## src/rtl/dphy_hs_tx_sequencer_if.sv

```systemverilog
// Lane-side bundle for the D-PHY HS transmit sequencer: payload handshake,
// LP/HS line controls and the shared countdown-timer hookup.
interface dphy_hs_tx_sequencer_if;
    logic       tx_req;
    logic       tx_valid;
    logic [7:0] tx_data;
    logic       tx_last;
    logic       tx_ready;
    logic       lp_dp;
    logic       lp_dn;
    logic       hs_en;
    logic [7:0] hs_data;
    logic       busy;
    logic       tx_done;
    logic       err_underrun;
    logic       timer_en;
    logic [5:0] timer_reload;
    logic       timer_pass;

    // Source/timer side: drives requests, payload and the timer pass pulse.
    modport master (
        output tx_req, tx_valid, tx_data, tx_last, timer_pass,
        input  tx_ready, lp_dp, lp_dn, hs_en, hs_data, busy, tx_done,
               err_underrun, timer_en, timer_reload
    );

    // Sequencer side.
    modport slave (
        input  tx_req, tx_valid, tx_data, tx_last, timer_pass,
        output tx_ready, lp_dp, lp_dn, hs_en, hs_data, busy, tx_done,
               err_underrun, timer_en, timer_reload
    );
endinterface

```

## src/rtl/dphy_hs_tx_sequencer.sv

```systemverilog
// D-PHY data-lane HS transmit sequencer: LP-11 -> LP-01 -> LP-00 -> HS-zero ->
// sync -> payload -> HS-trail -> LP-11, with every dwell timed by an external timer.
module dphy_hs_tx_sequencer #(
    parameter logic [5:0] T_LPX     = 6'd10,
    parameter logic [5:0] T_PREP    = 6'd8,
    parameter logic [5:0] T_ZERO    = 6'd20,
    parameter logic [5:0] T_TRAIL   = 6'd10,
    parameter logic [5:0] T_EXIT    = 6'd12,
    parameter logic [7:0] SYNC_BYTE = 8'hB8
) (
    input logic                     clk,
    input logic                     rst,
    dphy_hs_tx_sequencer_if.slave   bus
);

    typedef enum logic [2:0] {
        IDLE, LPX, PREP, HS_ZERO, HS_SYNC, HS_DATA, HS_TRAIL, HS_EXIT
    } state_t;

    state_t     state, state_nxt;
    logic       pass_seen;
    logic       last_bit;
    logic       expire;
    logic [7:0] trail_byte;

    logic       lp_dp_q, lp_dn_q, hs_en_q, tx_ready_q, busy_q, err_q, timer_en_q;
    logic [5:0] reload_q;

    function automatic logic is_timed(input state_t s);
        return (s == LPX) || (s == PREP) || (s == HS_ZERO) ||
               (s == HS_TRAIL) || (s == HS_EXIT);
    endfunction

    function automatic logic [5:0] reload_of(input state_t s);
        case (s)
            LPX:      return T_LPX;
            PREP:     return T_PREP;
            HS_ZERO:  return T_ZERO;
            HS_TRAIL: return T_TRAIL;
            HS_EXIT:  return T_EXIT;
            default:  return '0;
        endcase
    endfunction

    // The first pass after timer_en rises only arms the count; the second is expiry.
    assign expire = timer_en_q & bus.timer_pass & pass_seen;

    always_comb begin
        state_nxt = state;
        case (state)
            IDLE:     if (bus.tx_req) state_nxt = LPX;
            LPX:      if (expire) state_nxt = PREP;
            PREP:     if (expire) state_nxt = HS_ZERO;
            HS_ZERO:  if (expire) state_nxt = HS_SYNC;
            HS_SYNC:  state_nxt = HS_DATA;
            HS_DATA:  if (!bus.tx_valid || bus.tx_last) state_nxt = HS_TRAIL;
            HS_TRAIL: if (expire) state_nxt = HS_EXIT;
            HS_EXIT:  if (expire) state_nxt = IDLE;
            default:  state_nxt = IDLE;
        endcase
    end

    // Outputs are registered from the next state so they line up with the state register.
    always_ff @(posedge clk) begin
        if (rst) begin
            state      <= IDLE;
            pass_seen  <= 1'b0;
            last_bit   <= 1'b0;
            lp_dp_q    <= 1'b1;
            lp_dn_q    <= 1'b1;
            hs_en_q    <= 1'b0;
            tx_ready_q <= 1'b0;
            busy_q     <= 1'b0;
            err_q      <= 1'b0;
            timer_en_q <= 1'b0;
            reload_q   <= '0;
        end else begin
            state <= state_nxt;
            if (state_nxt != state)
                pass_seen <= 1'b0;
            else if (timer_en_q && bus.timer_pass)
                pass_seen <= 1'b1;
            if (state == HS_SYNC)
                last_bit <= SYNC_BYTE[7];
            else if (state == HS_DATA && bus.tx_valid)
                last_bit <= bus.tx_data[7];
            lp_dp_q    <= (state_nxt == IDLE) || (state_nxt == HS_EXIT);
            lp_dn_q    <= (state_nxt == IDLE) || (state_nxt == HS_EXIT) || (state_nxt == LPX);
            hs_en_q    <= (state_nxt == HS_ZERO) || (state_nxt == HS_SYNC) ||
                          (state_nxt == HS_DATA) || (state_nxt == HS_TRAIL);
            tx_ready_q <= (state_nxt == HS_DATA);
            busy_q     <= (state_nxt != IDLE);
            err_q      <= (state == HS_DATA) && !bus.tx_valid;
            timer_en_q <= is_timed(state_nxt) && (state_nxt == state);
            reload_q   <= reload_of(state_nxt);
        end
    end

    assign trail_byte = last_bit ? 8'h00 : 8'hFF;

    always_comb begin
        bus.hs_data = '0;
        case (state)
            HS_SYNC:  bus.hs_data = SYNC_BYTE;
            HS_DATA:  bus.hs_data = bus.tx_valid ? bus.tx_data : trail_byte;
            HS_TRAIL: bus.hs_data = trail_byte;
            default:  bus.hs_data = '0;
        endcase
    end

    assign bus.tx_done      = (state == HS_EXIT) && expire;
    assign bus.lp_dp        = lp_dp_q;
    assign bus.lp_dn        = lp_dn_q;
    assign bus.hs_en        = hs_en_q;
    assign bus.tx_ready     = tx_ready_q;
    assign bus.busy         = busy_q;
    assign bus.err_underrun = err_q;
    assign bus.timer_en     = timer_en_q;
    assign bus.timer_reload = reload_q;

endmodule

```

## src/flat_wrapper.sv

```systemverilog
// flat-port wrapper written by rule: the top's interface ports become plain ports
module dphy_hs_tx_sequencer_flat 
#(
    parameter logic [5:0] T_LPX     = 6'd10,
    parameter logic [5:0] T_PREP    = 6'd8,
    parameter logic [5:0] T_ZERO    = 6'd20,
    parameter logic [5:0] T_TRAIL   = 6'd10,
    parameter logic [5:0] T_EXIT    = 6'd12,
    parameter logic [7:0] SYNC_BYTE = 8'hB8
)
  (clk, rst, bus_tx_req, bus_tx_valid, bus_tx_data, bus_tx_last, bus_timer_pass, bus_tx_ready, bus_lp_dp, bus_lp_dn, bus_hs_en, bus_hs_data, bus_busy, bus_tx_done, bus_err_underrun, bus_timer_en, bus_timer_reload);
  dphy_hs_tx_sequencer_if bus_i ();
  input logic clk;
  input logic rst;
  input wire logic [$bits(bus_i.tx_req)-1:0] bus_tx_req;
  input wire logic [$bits(bus_i.tx_valid)-1:0] bus_tx_valid;
  input wire logic [$bits(bus_i.tx_data)-1:0] bus_tx_data;
  input wire logic [$bits(bus_i.tx_last)-1:0] bus_tx_last;
  input wire logic [$bits(bus_i.timer_pass)-1:0] bus_timer_pass;
  output wire logic [$bits(bus_i.tx_ready)-1:0] bus_tx_ready;
  output wire logic [$bits(bus_i.lp_dp)-1:0] bus_lp_dp;
  output wire logic [$bits(bus_i.lp_dn)-1:0] bus_lp_dn;
  output wire logic [$bits(bus_i.hs_en)-1:0] bus_hs_en;
  output wire logic [$bits(bus_i.hs_data)-1:0] bus_hs_data;
  output wire logic [$bits(bus_i.busy)-1:0] bus_busy;
  output wire logic [$bits(bus_i.tx_done)-1:0] bus_tx_done;
  output wire logic [$bits(bus_i.err_underrun)-1:0] bus_err_underrun;
  output wire logic [$bits(bus_i.timer_en)-1:0] bus_timer_en;
  output wire logic [$bits(bus_i.timer_reload)-1:0] bus_timer_reload;
  assign bus_i.tx_req = bus_tx_req;
  assign bus_i.tx_valid = bus_tx_valid;
  assign bus_i.tx_data = bus_tx_data;
  assign bus_i.tx_last = bus_tx_last;
  assign bus_i.timer_pass = bus_timer_pass;
  assign bus_tx_ready = bus_i.tx_ready;
  assign bus_lp_dp = bus_i.lp_dp;
  assign bus_lp_dn = bus_i.lp_dn;
  assign bus_hs_en = bus_i.hs_en;
  assign bus_hs_data = bus_i.hs_data;
  assign bus_busy = bus_i.busy;
  assign bus_tx_done = bus_i.tx_done;
  assign bus_err_underrun = bus_i.err_underrun;
  assign bus_timer_en = bus_i.timer_en;
  assign bus_timer_reload = bus_i.timer_reload;
  dphy_hs_tx_sequencer #(.T_LPX(T_LPX), .T_PREP(T_PREP), .T_ZERO(T_ZERO), .T_TRAIL(T_TRAIL), .T_EXIT(T_EXIT), .SYNC_BYTE(SYNC_BYTE)) u_core (.clk(clk), .rst(rst), .bus(bus_i));
endmodule
```

## config.mk

```make
export PLATFORM = ihp-sg13g2
export DESIGN_NAME = dphy_hs_tx_sequencer_flat
export DESIGN_NICKNAME = d
export VERILOG_FILES = /design/src/rtl/dphy_hs_tx_sequencer_if.sv /design/src/rtl/dphy_hs_tx_sequencer.sv /design/src/flat_wrapper.sv
export SDC_FILE = /design/constraint.sdc
export NUM_CORES = 1
export LEC_CHECK = 0
export ABC_AREA = 1
export BUFFER_PORTS_ARGS = -buffer_cell sg13g2_buf_2
export CAP_MARGIN = 25
export CORE_AREA = 20 20 83 86
export CTS_CLUSTER_SIZE = 4
export DETAILED_ROUTE_END_ITERATION = 6
export DIE_AREA = 0 0 103 106
export PLACE_DENSITY = 0.71
export SYNTH_ARGS = -nofsm -noshare
export SYNTH_HDL_FRONTEND = slang
export SYNTH_SLANG_ARGS = --single-unit
```

## constraint.sdc

```tcl
create_clock -name clk -period 1.15 [get_ports clk]
set_input_delay 0.0575 -clock clk [delete_from_list [all_inputs] [get_ports clk]]
set_output_delay 0.0575 -clock clk [all_outputs]
set_load 0.05 [all_outputs]
```

==> run summary, run 1 <==
The worst reg-to-reg path cell count is 11. The total setup violations reported at the end of the flow is 18. Setup repair after global routing could not meet its margin everywhere. dfrbpq_1 takes more of the synthesized area than any other cell. The maximum clock skew at final layout is 11.6 ps. The hold violation count in the final report is 0.

The port buffer count is 33. The min-delay analysis places its worst path in the category primary input to flip-flop. The instance area after placement came out at 2160 µm².

The path type of the worst setup path is flip-flop to flip-flop. The largest net degree at the start of global routing is 9. The horizontal extent of the die is 103 µm. The flop-to-flop setup slack is -60 ps.

The post-CTS clock slew at the launch and capture registers of the worst setup and hold paths is 60 ps. The highest clock rate came out at 826 MHz. The cell area that synthesis handed to floorplanning was 1710 µm². The number of nets with antenna violations after routing is 0. The endpoint arrival time on the critical path came out at 1270 ps. TritonCTS built the clock tree. The violation count after the first detailed-routing iteration came out at 83. The global router's overall resource usage came out at 5.02%. Of all nets on the critical path, the largest fanout is 4.

The buffer cell driving the clock tree root is buf_2. STA classifies the critical path endpoint as a flip-flop. The top cell types in the final layout, fill and taps aside, are buf_2, buf_1, tiehi. After detailed routing, the average wire length per cell comes to 19.4 µm. For this run, the number of Yosys warnings is 1.

The final critical-path share of the clock period is 105%. The number of max-fanout violations in the final report was 0. The final max-slew violation count came out at 0. The run finished, with violations left. The design received a total of 0 well taps at floorplan. The fraction of synthesized cell area taken by the top area cell type came out at 45.9%. Counting the buffers created by CTS gives 5. The peak per-stage delay on the critical path came out at 230 ps. The number of clock sinks came out at 16. The post-route setup TNS is -590 ps. The worst path in the final design needs a cycle of 1210 ps, including I/O delays and setup. The static leakage is 89.9 nW. The total inserted antenna cells came out at 0.

The total non-filler cell area in the finished layout is 2670 µm². The flip-flop count of the largest register after layout came out at 4. The register bit count reported by yosys came out at 16.

Leaving out fill and tap cells, the most frequent cell in the layout is buf_2. The instance count of the mapped netlist is 126. For this configuration, the core starts out at a cell density of 45.3%. Summed over all layers, the routed wires come to 4130 µm. The max-capacitance violation count is 0. The distinct cell type count after synthesis came out at 23. The count of cells along the worst hold path is 2.

The half-perimeter wire length after placement is 2890 µm. The wire length of the first global-routing pass is 5820 µm. The final worst slack is -61.0 ps. The deepest clock path buffer count came out at 2. The routed via count came out at 1,042.

The total DRC errors in the routed layout is 0. The floorplan step defined a core boundary enclosing 3770 µm². Using the TritonRoute via totals, the vias-per-cell ratio works out to 4.89. The first TritonRoute pass finished after 4 iterations. The number of antenna violations at the first check in global routing came out at 0. The via count of the first global-routing pass came out at 996. By area the synthesized netlist is led by dfrbpq_1, nand2_1, nor2_1.

The site row count is 16. The worst ir drop on vdd is 0.00312 V. Dividing the synthesized area by the synthesized cell count gives 13.6 µm².

Sequential cells were found to cover 45.9% of the synthesized design area. Walking the worst path, the cells encountered are inv_2, nand3_1, buf_1, nand2_2, nand2_2, nand2_2, nor2_2, nand3_1, buf_1, buf_1, a21oi_1. The net total in the final layout came out at 226. The congestion estimate from routability-driven global placement came to 0.549. The proportion of layout cells with a drive suffix above 1 is 39.9%. Among all stages on the critical path, the largest delay is contributed by dfrbpq_2. From synthesis to final layout, the design area changed by 56.2%.

The completed layout was analyzed and its total power is 1.17 mW. CTS built an H-tree with a depth of 2. The max-slew headroom at the worst pin is 93.5%. The number of top-level pins came out at 36. At the later pin of the worst-skew pair, clock insertion delay measures 190 ps.

For this run the aggregate overflow at the end of global routing stands at 0. The total power per unit cell area came out at 438 nW/µm². The final reports fail on setup timing. The die is 106 µm tall.

The die footprint is 10,900 µm². At the pin with the least slew margin, the transition time is 162 ps. The worst setup path is launched from a flip-flop.

The worst path required time came out at 1210 ps.
report_power, final:
group	total (mW)	switching [mW]	internal, mW
logic	0.152	0.0877	0.0638
registers	0.773	0.00670	0.767
clock network	0.244	0.129	0.115
path summary, 6_finish.rpt:
check / start / end
max reg2reg: u_core.state[0]$_SDFF_PP0_ / u_core.bus.hs_en$_SDFF_PP0_
min reg2reg: u_core.last_bit$_SDFFE_PP0P_ / u_core.last_bit$_SDFFE_PP0P_
max: u_core.state[0]$_SDFF_PP0_ / u_core.bus.hs_en$_SDFF_PP0_
min: rst / u_core.last_bit$_SDFFE_PP0P_
metrics by stage:
stage	hold WS, ps	cells	setup WS, ps	utilization, %
2_1_floorplan	110	142	25.1	-
3_3_place_gp	234	183	35.7	57.3
3_5_place_dp	234	183	0.886	57.3
4_1_cts	32.9	201	-6.20	64.1
5_1_grt	29.2	213	-130	70.7
6_report	41.8	213	-61.0	70.7
cells in the mapped netlist (all sizes together):
cell and instances:
inv 16, a21o 4, nor2b 9, o21ai 4, nand2b 2, buf 4
nor3 2, and2 2, xnor2 1, nand2 29, nor2 19, dfrbpq 16
nand3 10, tiehi 1, a21oi 6, tielo 1
critical path, delay by kind of cell, from the launching register on:
kind / cells / cell delay, ps
AND/OR/NAND/NOR: 6 / 440
buffers and inverters: 4 / 350
flip-flops: 1 / 230
AO/OA/AOI/OAI: 1 / 60
repair_timing:
| action | CTS | global route |
|---|---|---|
| setup endpoints to repair | 12 | 19 |
| hold buffers | 0 | 0 |
| gates resized for setup | 22 | 31 |
| setup buffers | 10 | 12 |
| pin swaps | 6 | 9 |
cells by family (layout without fill, tap and decap cells):
| group | Yosys count | after routing | share of synthesized area [%] |
|---|---|---|---|
| AND/OR/NAND/NOR | 73 | 73 | 35.8 |
| buffers and inverters | 20 | 91 | 8.39 |
| flip-flops | 16 | 16 | 45.9 |
| other | 2 | 18 | 0.849 |
| AO/OA/AOI/OAI | 14 | 14 | 8.28 |
| XOR/XNOR | 1 | 1 | 0.849 |
layout make-up:
class | count | area (µm²)
Multi-Input combinational cell | 88 | 831
Tie cell | 18 | 131
Clock buffer | 8 | 67.1
Timing Repair Buffer | 67 | 751
Fill cell | 195 | 1100
Sequential cell | 16 | 791
Inverter | 16 | 98.0
metal layers:
| metal | routed length (µm) | up-vias | global-route usage, % |
|---|---|---|---|
| Metal5 | 0 | - | 0 |
| Metal4 | 180 | 0 | 0 |
| Metal3 | 1690 | 36 | 7.57 |
| Metal2 | 2250 | 451 | 13.4 |
| Metal1 | - | 555 | - |
Power figures use the tool's default switching activity.
==> run 2: changes to the inputs <==
- PLACE_DENSITY: 0.71 -> default
- PLACE_DENSITY_LB_ADDON: default -> 0.15
- REMOVE_ABC_BUFFERS: default -> 1
==> run 2 against run 1 <==
  * The flow still finishes with violations (setup timing)
  * Clock skew is 1.3 ps higher
  * Count of clock-buffer cells in the layout is 3 lower
  * Cell count is 7.5% lower
  * Combinational power is 9.9% lower
  * Utilization is 4.9 points lower
  * Maximum frequency is 0.28% lower
  * Sequential power hardly changed
==> run summary, run 2 (same netlist as run 1, synthesis figures left out) <==
The flow ran to the end, but the final reports show violations. The checks that failed: setup timing. The tap cell count is 0 (unchanged). The tree is rooted in a buf_2. The violation count after the first detailed-routing iteration is 60 (-28%).

The final max-slew violation count came out at 0 (unchanged). The total inserted antenna cells came out at 0 (unchanged). In the layout the commonest cells are buf_2, nand2_1, tiehi. Setup repair after global routing could not meet its margin everywhere.

The number of nets with antenna violations after routing is 0 (unchanged). The via count of the first global-routing pass came to 961 (-3.5%). The worst ir drop on vdd came out at 0.00311 V (-0.32%).

The net total in the final layout came out at 213 (-5.8%). The cts-stage hold buffer count came out at 0 (unchanged). The static leakage is 96.2 nW (+6.9%). The max-capacitance violation count is 0 (unchanged). The final worst slack was -64.5 ps (-3.43 ps). Leaving out fill and tap cells, the most frequent cell in the layout is buf_2. The iteration count of the initial detailed-routing pass is 4 (unchanged). The global router's overall resource usage came to 5.52% (+0.50 points). The shortest clock period the worst path allows after layout came to 1210 ps (+3.43 ps). The worst path required time came out at 1210 ps (about the same). STA classifies the critical path endpoint as a flip-flop. The post-CTS clock slew at the launch and capture registers of the worst setup and hold paths is 60 ps (about the same). The clock latency on the worst-skew pair was 190 ps (about the same). The half-perimeter wire length after placement is 3060 µm (+6.0%). The routability congestion estimate from global placement came out at 0.558 (+1.7%). The combined flip-flop and latch cell area came out at 793 µm² (+0.23%). The port buffer count came out at 33 (unchanged). The placeable core region was 3770 µm² (unchanged). The horizontal extent of the die is 103 µm (unchanged). The post-route setup TNS came to -250 ps (+340 ps). The die span in y came out at 106 µm (unchanged). The Metal2 track demand over resource came to 15.6% (+2.2 points). The pin slew with the least headroom to its limit came to 182 ps (+19.7 ps). The growth of design area from synthesis to finish came out at 45.3%. The flip-flop count of the largest register after layout came out at 4 (unchanged). The wire length of the first global-routing pass came out at 6180 µm (+6.2%). The via density per instance was 5.02 (+2.5%). The routed via count is 988 (-5.2%). The maximum clock skew at final layout came to 12.9 ps (+1.32 ps).

The total of fill cells in the finished design is 203 (+4.1%). The global-route congestion overflow total was 0 (unchanged). In this run the most used layer during global routing was Metal2. The Metal3 usage in global routing is 7.54% (-0.033 points). The largest net degree at the start of global routing came out at 9 (unchanged). The highest clock rate was 823 MHz (-0.28%).

The TritonCTS buffer count is 5 (unchanged). The total DRC errors in the routed layout is 0 (unchanged). The number of top-level pins is 36 (unchanged). The path type of the worst min-delay path is primary input to flip-flop. The number of H-tree branching levels is 2 (unchanged). The maximum fanout encountered on the critical timing path is 5 (+1). The proportion of layout cells with a drive suffix above 1 is 39.1% (-0.82 points). The final wirelength was 4320 µm (+4.8%). The total area of multi-input combinational cells is 816 µm² (-1.7%). The worst setup timing slack at the placement stage is -117 ps (-118 ps).

The worst setup path is launched from a flip-flop. The starting density of the core was 45.3% (unchanged). TritonCTS built the clock tree. The total power per unit cell area was 455 nW/µm² (+3.8%). The global routing Metal4 resource utilization came to 0.230% (+0.23 points).

The final critical-path share of the clock period came out at 106% (+0.30 points). The number of antenna violations at the first check in global routing is 0 (unchanged). The number of clock sinks came out at 16 (unchanged). The total design power is 1.13 mW (-3.4%). The max-slew headroom at the worst pin is 92.8% (-0.78 points). The total setup violations reported at the end of the flow came out at 8 (-10).

The critical path is of the flip-flop to flip-flop type. The hold violation count in the final report was 0 (unchanged). The deepest clock path buffer count is 2 (unchanged).

The number of max-fanout violations in the final report was 0 (unchanged). The site row count is 16 (unchanged). The die footprint is 10,900 µm² (unchanged). The endpoint arrival time on the critical path came out at 1270 ps (about the same).

The average wire length per cell after detail routing came out at 21.9 µm (+13%).
[run 2: repair_timing]
action	4_1_cts	5_1_grt
setup endpoints to repair	13	19
pin swaps	1	11
resized for setup	22	21
setup buffers	8	7
[run 2: path summary, 6_finish.rpt]
kind	from	endpoint	slack, ps	cells after the start
min reg2reg	u_core.last_bit$_SDFFE_PP0P_	u_core.last_bit$_SDFFE_PP0P_	330	2
min	rst	u_core.last_bit$_SDFFE_PP0P_	30	2
max	u_core.state[0]$_SDFF_PP0_	u_core.bus.timer_reload[3]$_SDFF_PP0_	-60	11
max reg2reg	u_core.state[0]$_SDFF_PP0_	u_core.bus.timer_reload[3]$_SDFF_PP0_	-60	11
[run 2: layout make-up]
type	instances	area share, %
multi-input combinational	88	32.9
sequential	16	31.9
inverter	16	4.53
tie	18	5.26
timing repair buffer	54	23.6
clock buffer	5	1.83
[run 2: through the flow]
step	instances	util, %	hold slack (ps)	instance area, µm²
after CTS	192	62.3	22.8	2350
after detailed placement	179	56.6	234	2140
after floorplan	138	-	110	1770
after global routing	197	65.8	12.6	2480
after global placement	179	56.6	236	2140
final	197	65.8	30.6	2480
[run 2: power breakdown]
| part | switching, mW | internal [mW] | total, mW |
|---|---|---|---|
| logic | 0.0872 | 0.0493 | 0.137 |
| registers | 0.00904 | 0.767 | 0.776 |
| clock network | 0.130 | 0.0861 | 0.216 |
[run 2: worst max-delay path, cell delays in order (launching register included)]
cell	delay, ps
dfrbpq_2	240
inv_4	50
nand3_1	40
buf_4	100
nand2_2	60
nand2_2	50
nand2_2	70
nor2_2	80
nand3_1	160
nand2_2	70
nand2_2	80
nor2b_1	80
[run 2: metal layers]
metal / share of wire [%] / routed length, µm
Metal3: 36 / 1570
Metal2: 58 / 2530
Metal5: 0 / 0
Metal4: 5.1 / 222
==> run 3: changes to the inputs <==
- ABC_AREA: 1 -> default
==> run 3 against run 2 <==
  * The run now ends clean
  * Largest cell class unchanged
  * Critical path type is now flip-flop to primary output
  * Die area unchanged
  * Flip-flop and latch count unchanged
  * Count of clock-buffer cells in the layout unchanged
  * Setup slack improved by 140 ps
  * Cell area increased by 1.3%
  * Largest power group unchanged
  * Synthesized cell count increased by 4.0%
  * Highest routed layer unchanged
==> run summary, run 3 <==
The total DRC errors in the routed layout was 0 (unchanged). The fraction of synthesized cell area taken by the top area cell type is 41.8% (-4.1 points). The horizontal extent of the die is 103 µm (unchanged). The violation count after the first detailed-routing iteration is 67 (+12%). The post-route setup TNS was 0 ps (+250 ps). The flow ran to the end, and the final reports show no timing, DRC or antenna violations.

Counting stages on the worst path, the most repeated cell is o21ai_1. The path class of the tightest hold or removal check is primary input to flip-flop. The final wirelength is 4110 µm (-4.8%). The signal on the critical path passes through buf_8, o21ai_1, and2_2, o21ai_1, inv_1, buf_2.

The final max-slew violation count came out at 0 (unchanged). The average wire length per cell after detail routing is 21.1 µm (-3.8%). The cts-stage hold buffer count is 0 (unchanged). The worst path required time is 1090 ps (-120 ps).

The number of H-tree branching levels is 2 (unchanged). The Yosys warning count came to 1 (unchanged). The final critical-path share of the clock period came out at 93.2% (-12 points). The pin slew with the least headroom to its limit was 200 ps (+18.3 ps).

The max-slew headroom at the worst pin came out at 92.0% (-0.73 points). The fraction of the yosys area taken by sequential cells was 41.8% (-4.1 points). The instance area after placement is 2220 µm² (+4.0%).

The max-capacitance violation count came to 0 (unchanged). The cell sitting at the root of the clock tree is a buf_2. The via count of the first global-routing pass is 995 (+3.5%).

The worst setup timing slack at the placement stage came out at 122 ps (+239 ps). The iteration count of the initial detailed-routing pass is 4 (unchanged). The number of clock sinks came to 16 (unchanged). The port buffer count was 33 (unchanged). The highest clock rate is 933 MHz (+13%).

The placeable core region came out at 3770 µm² (unchanged). The distinct cell type count after synthesis was 28 (+22%). The worst ir drop on vdd came out at 0.00375 V (+21%). The commonest non-fill, non-tap cell in the layout is buf_2. TritonCTS built the clock tree. In the layout the commonest cells are buf_2, buf_1, tiehi.

The flip-flop count of the largest register after layout was 4 (unchanged). The total setup violations reported at the end of the flow is 0 (-8). STA classifies the critical path endpoint as a primary output.

The routability congestion estimate from global placement came to 0.577 (+3.4%). The number of top-level pins came out at 36 (unchanged). The number of antenna violations at the first check in global routing is 0 (unchanged).

The largest net degree at the start of global routing is 9 (unchanged). The proportion of layout cells with a drive suffix above 1 is 30.3% (-8.8 points). The wire length of the first global-routing pass came out at 6000 µm (-3.0%). By area the synthesized netlist is led by dfrbpq_1, a21oi_1, o21ai_1.

The post-CTS clock slew at the launch and capture registers of the worst setup and hold paths is 50 ps (about the same). The maximum fanout encountered on the critical timing path was 7 (+2). Setup repair after global routing could not meet its margin everywhere.

From synthesis to final layout, the design area changed by 34.1%. The category of cells accounting for the largest share of critical-path delay is buffers and inverters. The count of buffering cells on the critical path with inverters included came out at 3 (+1). The routed via count is 1,053 (+6.6%).

The instance count of the mapped netlist came to 131 (+4.0%). The total inserted antenna cells is 0 (unchanged). The average cell area after synthesis is 14.3 µm² (+5.6%).

The starting density of the core is 49.7% (+4.4 points). The half-perimeter wire length after placement came out at 3100 µm (+1.2%). The cell area after synthesis came to 1880 µm² (+9.8%).

The number of max-fanout violations in the final report is 0 (unchanged). The TritonCTS buffer count was 5 (unchanged). The static leakage came out at 92.8 nW (-3.5%). The die span in y is 106 µm (unchanged). The site row count came out at 16 (unchanged). The total power per unit cell area is 443 nW/µm² (-2.6%). The total design power is 1.11 mW (-1.3%). The hold violation count in the final report is 0 (unchanged). The die footprint was 10,900 µm² (unchanged). The tap cell count is 0 (unchanged). In the synthesized netlist the dominant register cell turns out to be dfrbpq_1.

The global router's overall resource usage is 5.25% (-0.27 points). The cell with the most instances after synthesis is a21oi_1. The net total in the final layout came out at 211 (-0.94%). For this design, the slowest cell found on the critical path is dfrbpq_2. The total non-filler cell area in the finished layout came out at 2520 µm² (+1.3%). The global-route congestion overflow total came out at 0 (unchanged).

The register bit count reported by yosys came out at 16 (unchanged). dfrbpq_1 takes more of the synthesized area than any other cell. The maximum clock skew at final layout came out at 4.07 ps (-8.85 ps). The clock latency on the worst-skew pair is 180 ps (about the same). The shortest clock period the worst path allows after layout is 1070 ps (-142 ps). The endpoint arrival time on the critical path came out at 1010 ps (-260 ps). The peak per-stage delay on the critical path came to 220 ps (-20 ps). The via density per instance is 5.40 (+7.7%). STA classifies the critical path startpoint as a flip-flop. The commonest cells after synthesis are a21oi_1, dfrbpq_1, o21ai_1.

The deepest clock path buffer count is 2 (unchanged). The core utilization of the finished layout came out at 66.7% (+0.87 points). The final worst slack is 77.9 ps (+142 ps).

The setup path with the least slack is of type flip-flop to primary output. The number of nets with antenna violations after routing came to 0 (unchanged).
[run 3: changes by cell type in the layout (fill, tap and decap cells not counted), moves of 4 or more]
| cell | change |
|---|---|
| nand3_1 | -4 |
| o21ai_1 | +11 |
| nand2_2 | -11 |
| buf_4 | -4 |
| nor2b_1 | -7 |
| nand2_1 | -6 |
| a22oi_1 | +5 |
| a21oi_1 | +10 |
| nor2_2 | -7 |
| a21o_1 | -4 |
[run 3: layout make-up]
class	count	area, µm²
clock buffer	5	45.4
fill	203	1260
inverter	10	58.1
multi-input combinational	92	904
sequential	16	787
tie	18	131
timing repair buffer	54	591
[run 3: cell families (layout without fill, tap and decap cells)]
family,Yosys count,after routing,synth area share (%)
buffers and inverters,21,69,11.0
muxes,1,1,1.06
other,2,18,0.774
xor gates and xnor gates,3,3,2.32
AOI/OAI and AO/OA,40,40,20.1
DFF,16,16,41.8
and+or+nand+nor,48,48,22.9
[run 3: final timing paths]
path,startpoint,end,slack [ps],depth (start not counted)
hold reg to reg,u_core.last_bit$_SDFFE_PP0P_,u_core.last_bit$_SDFFE_PP0P_,300,2
setup reg to reg,u_core.state[1]$_SDFF_PP0_,u_core.bus.timer_reload[1]$_SDFF_PP0_,130,5
setup / recovery,u_core.state[1]$_SDFF_PP0_,bus_hs_data[7],80,6
hold / removal,rst,u_core.bus.hs_en$_SDFF_PP0_,50,2
[run 3: through the flow]
stage / cells / hold slack (ps)
floorplan: 136 / 113
global placement: 180 / 243
detailed placement: 180 / 242
CTS: 185 / 39.6
global route: 195 / 27.1
finish: 195 / 48.1
[run 3: timing repair]
item,4_1_cts,5_1_grt
endpoints found under the hold margin,0,0
pin swaps,1,8
resized for setup,7,25
setup endpoints to repair,8,9
setup buffers,0,10
[run 3: routing by layer]
| layer | wire length, µm | track usage [%] |
|---|---|---|
| Metal2 | 2100 | 14.0 |
| Metal3 | 1850 | 7.80 |
| Metal4 | 163 | 0.138 |
| Metal5 | 0 | 0 |
[run 3: power by group]
group          switching, mW  total [mW]  internal [mW]
sequential           0.00584       0.769          0.763
clock                  0.113       0.199         0.0857
combinational         0.0921       0.146         0.0542
total                  0.211        1.11          0.903
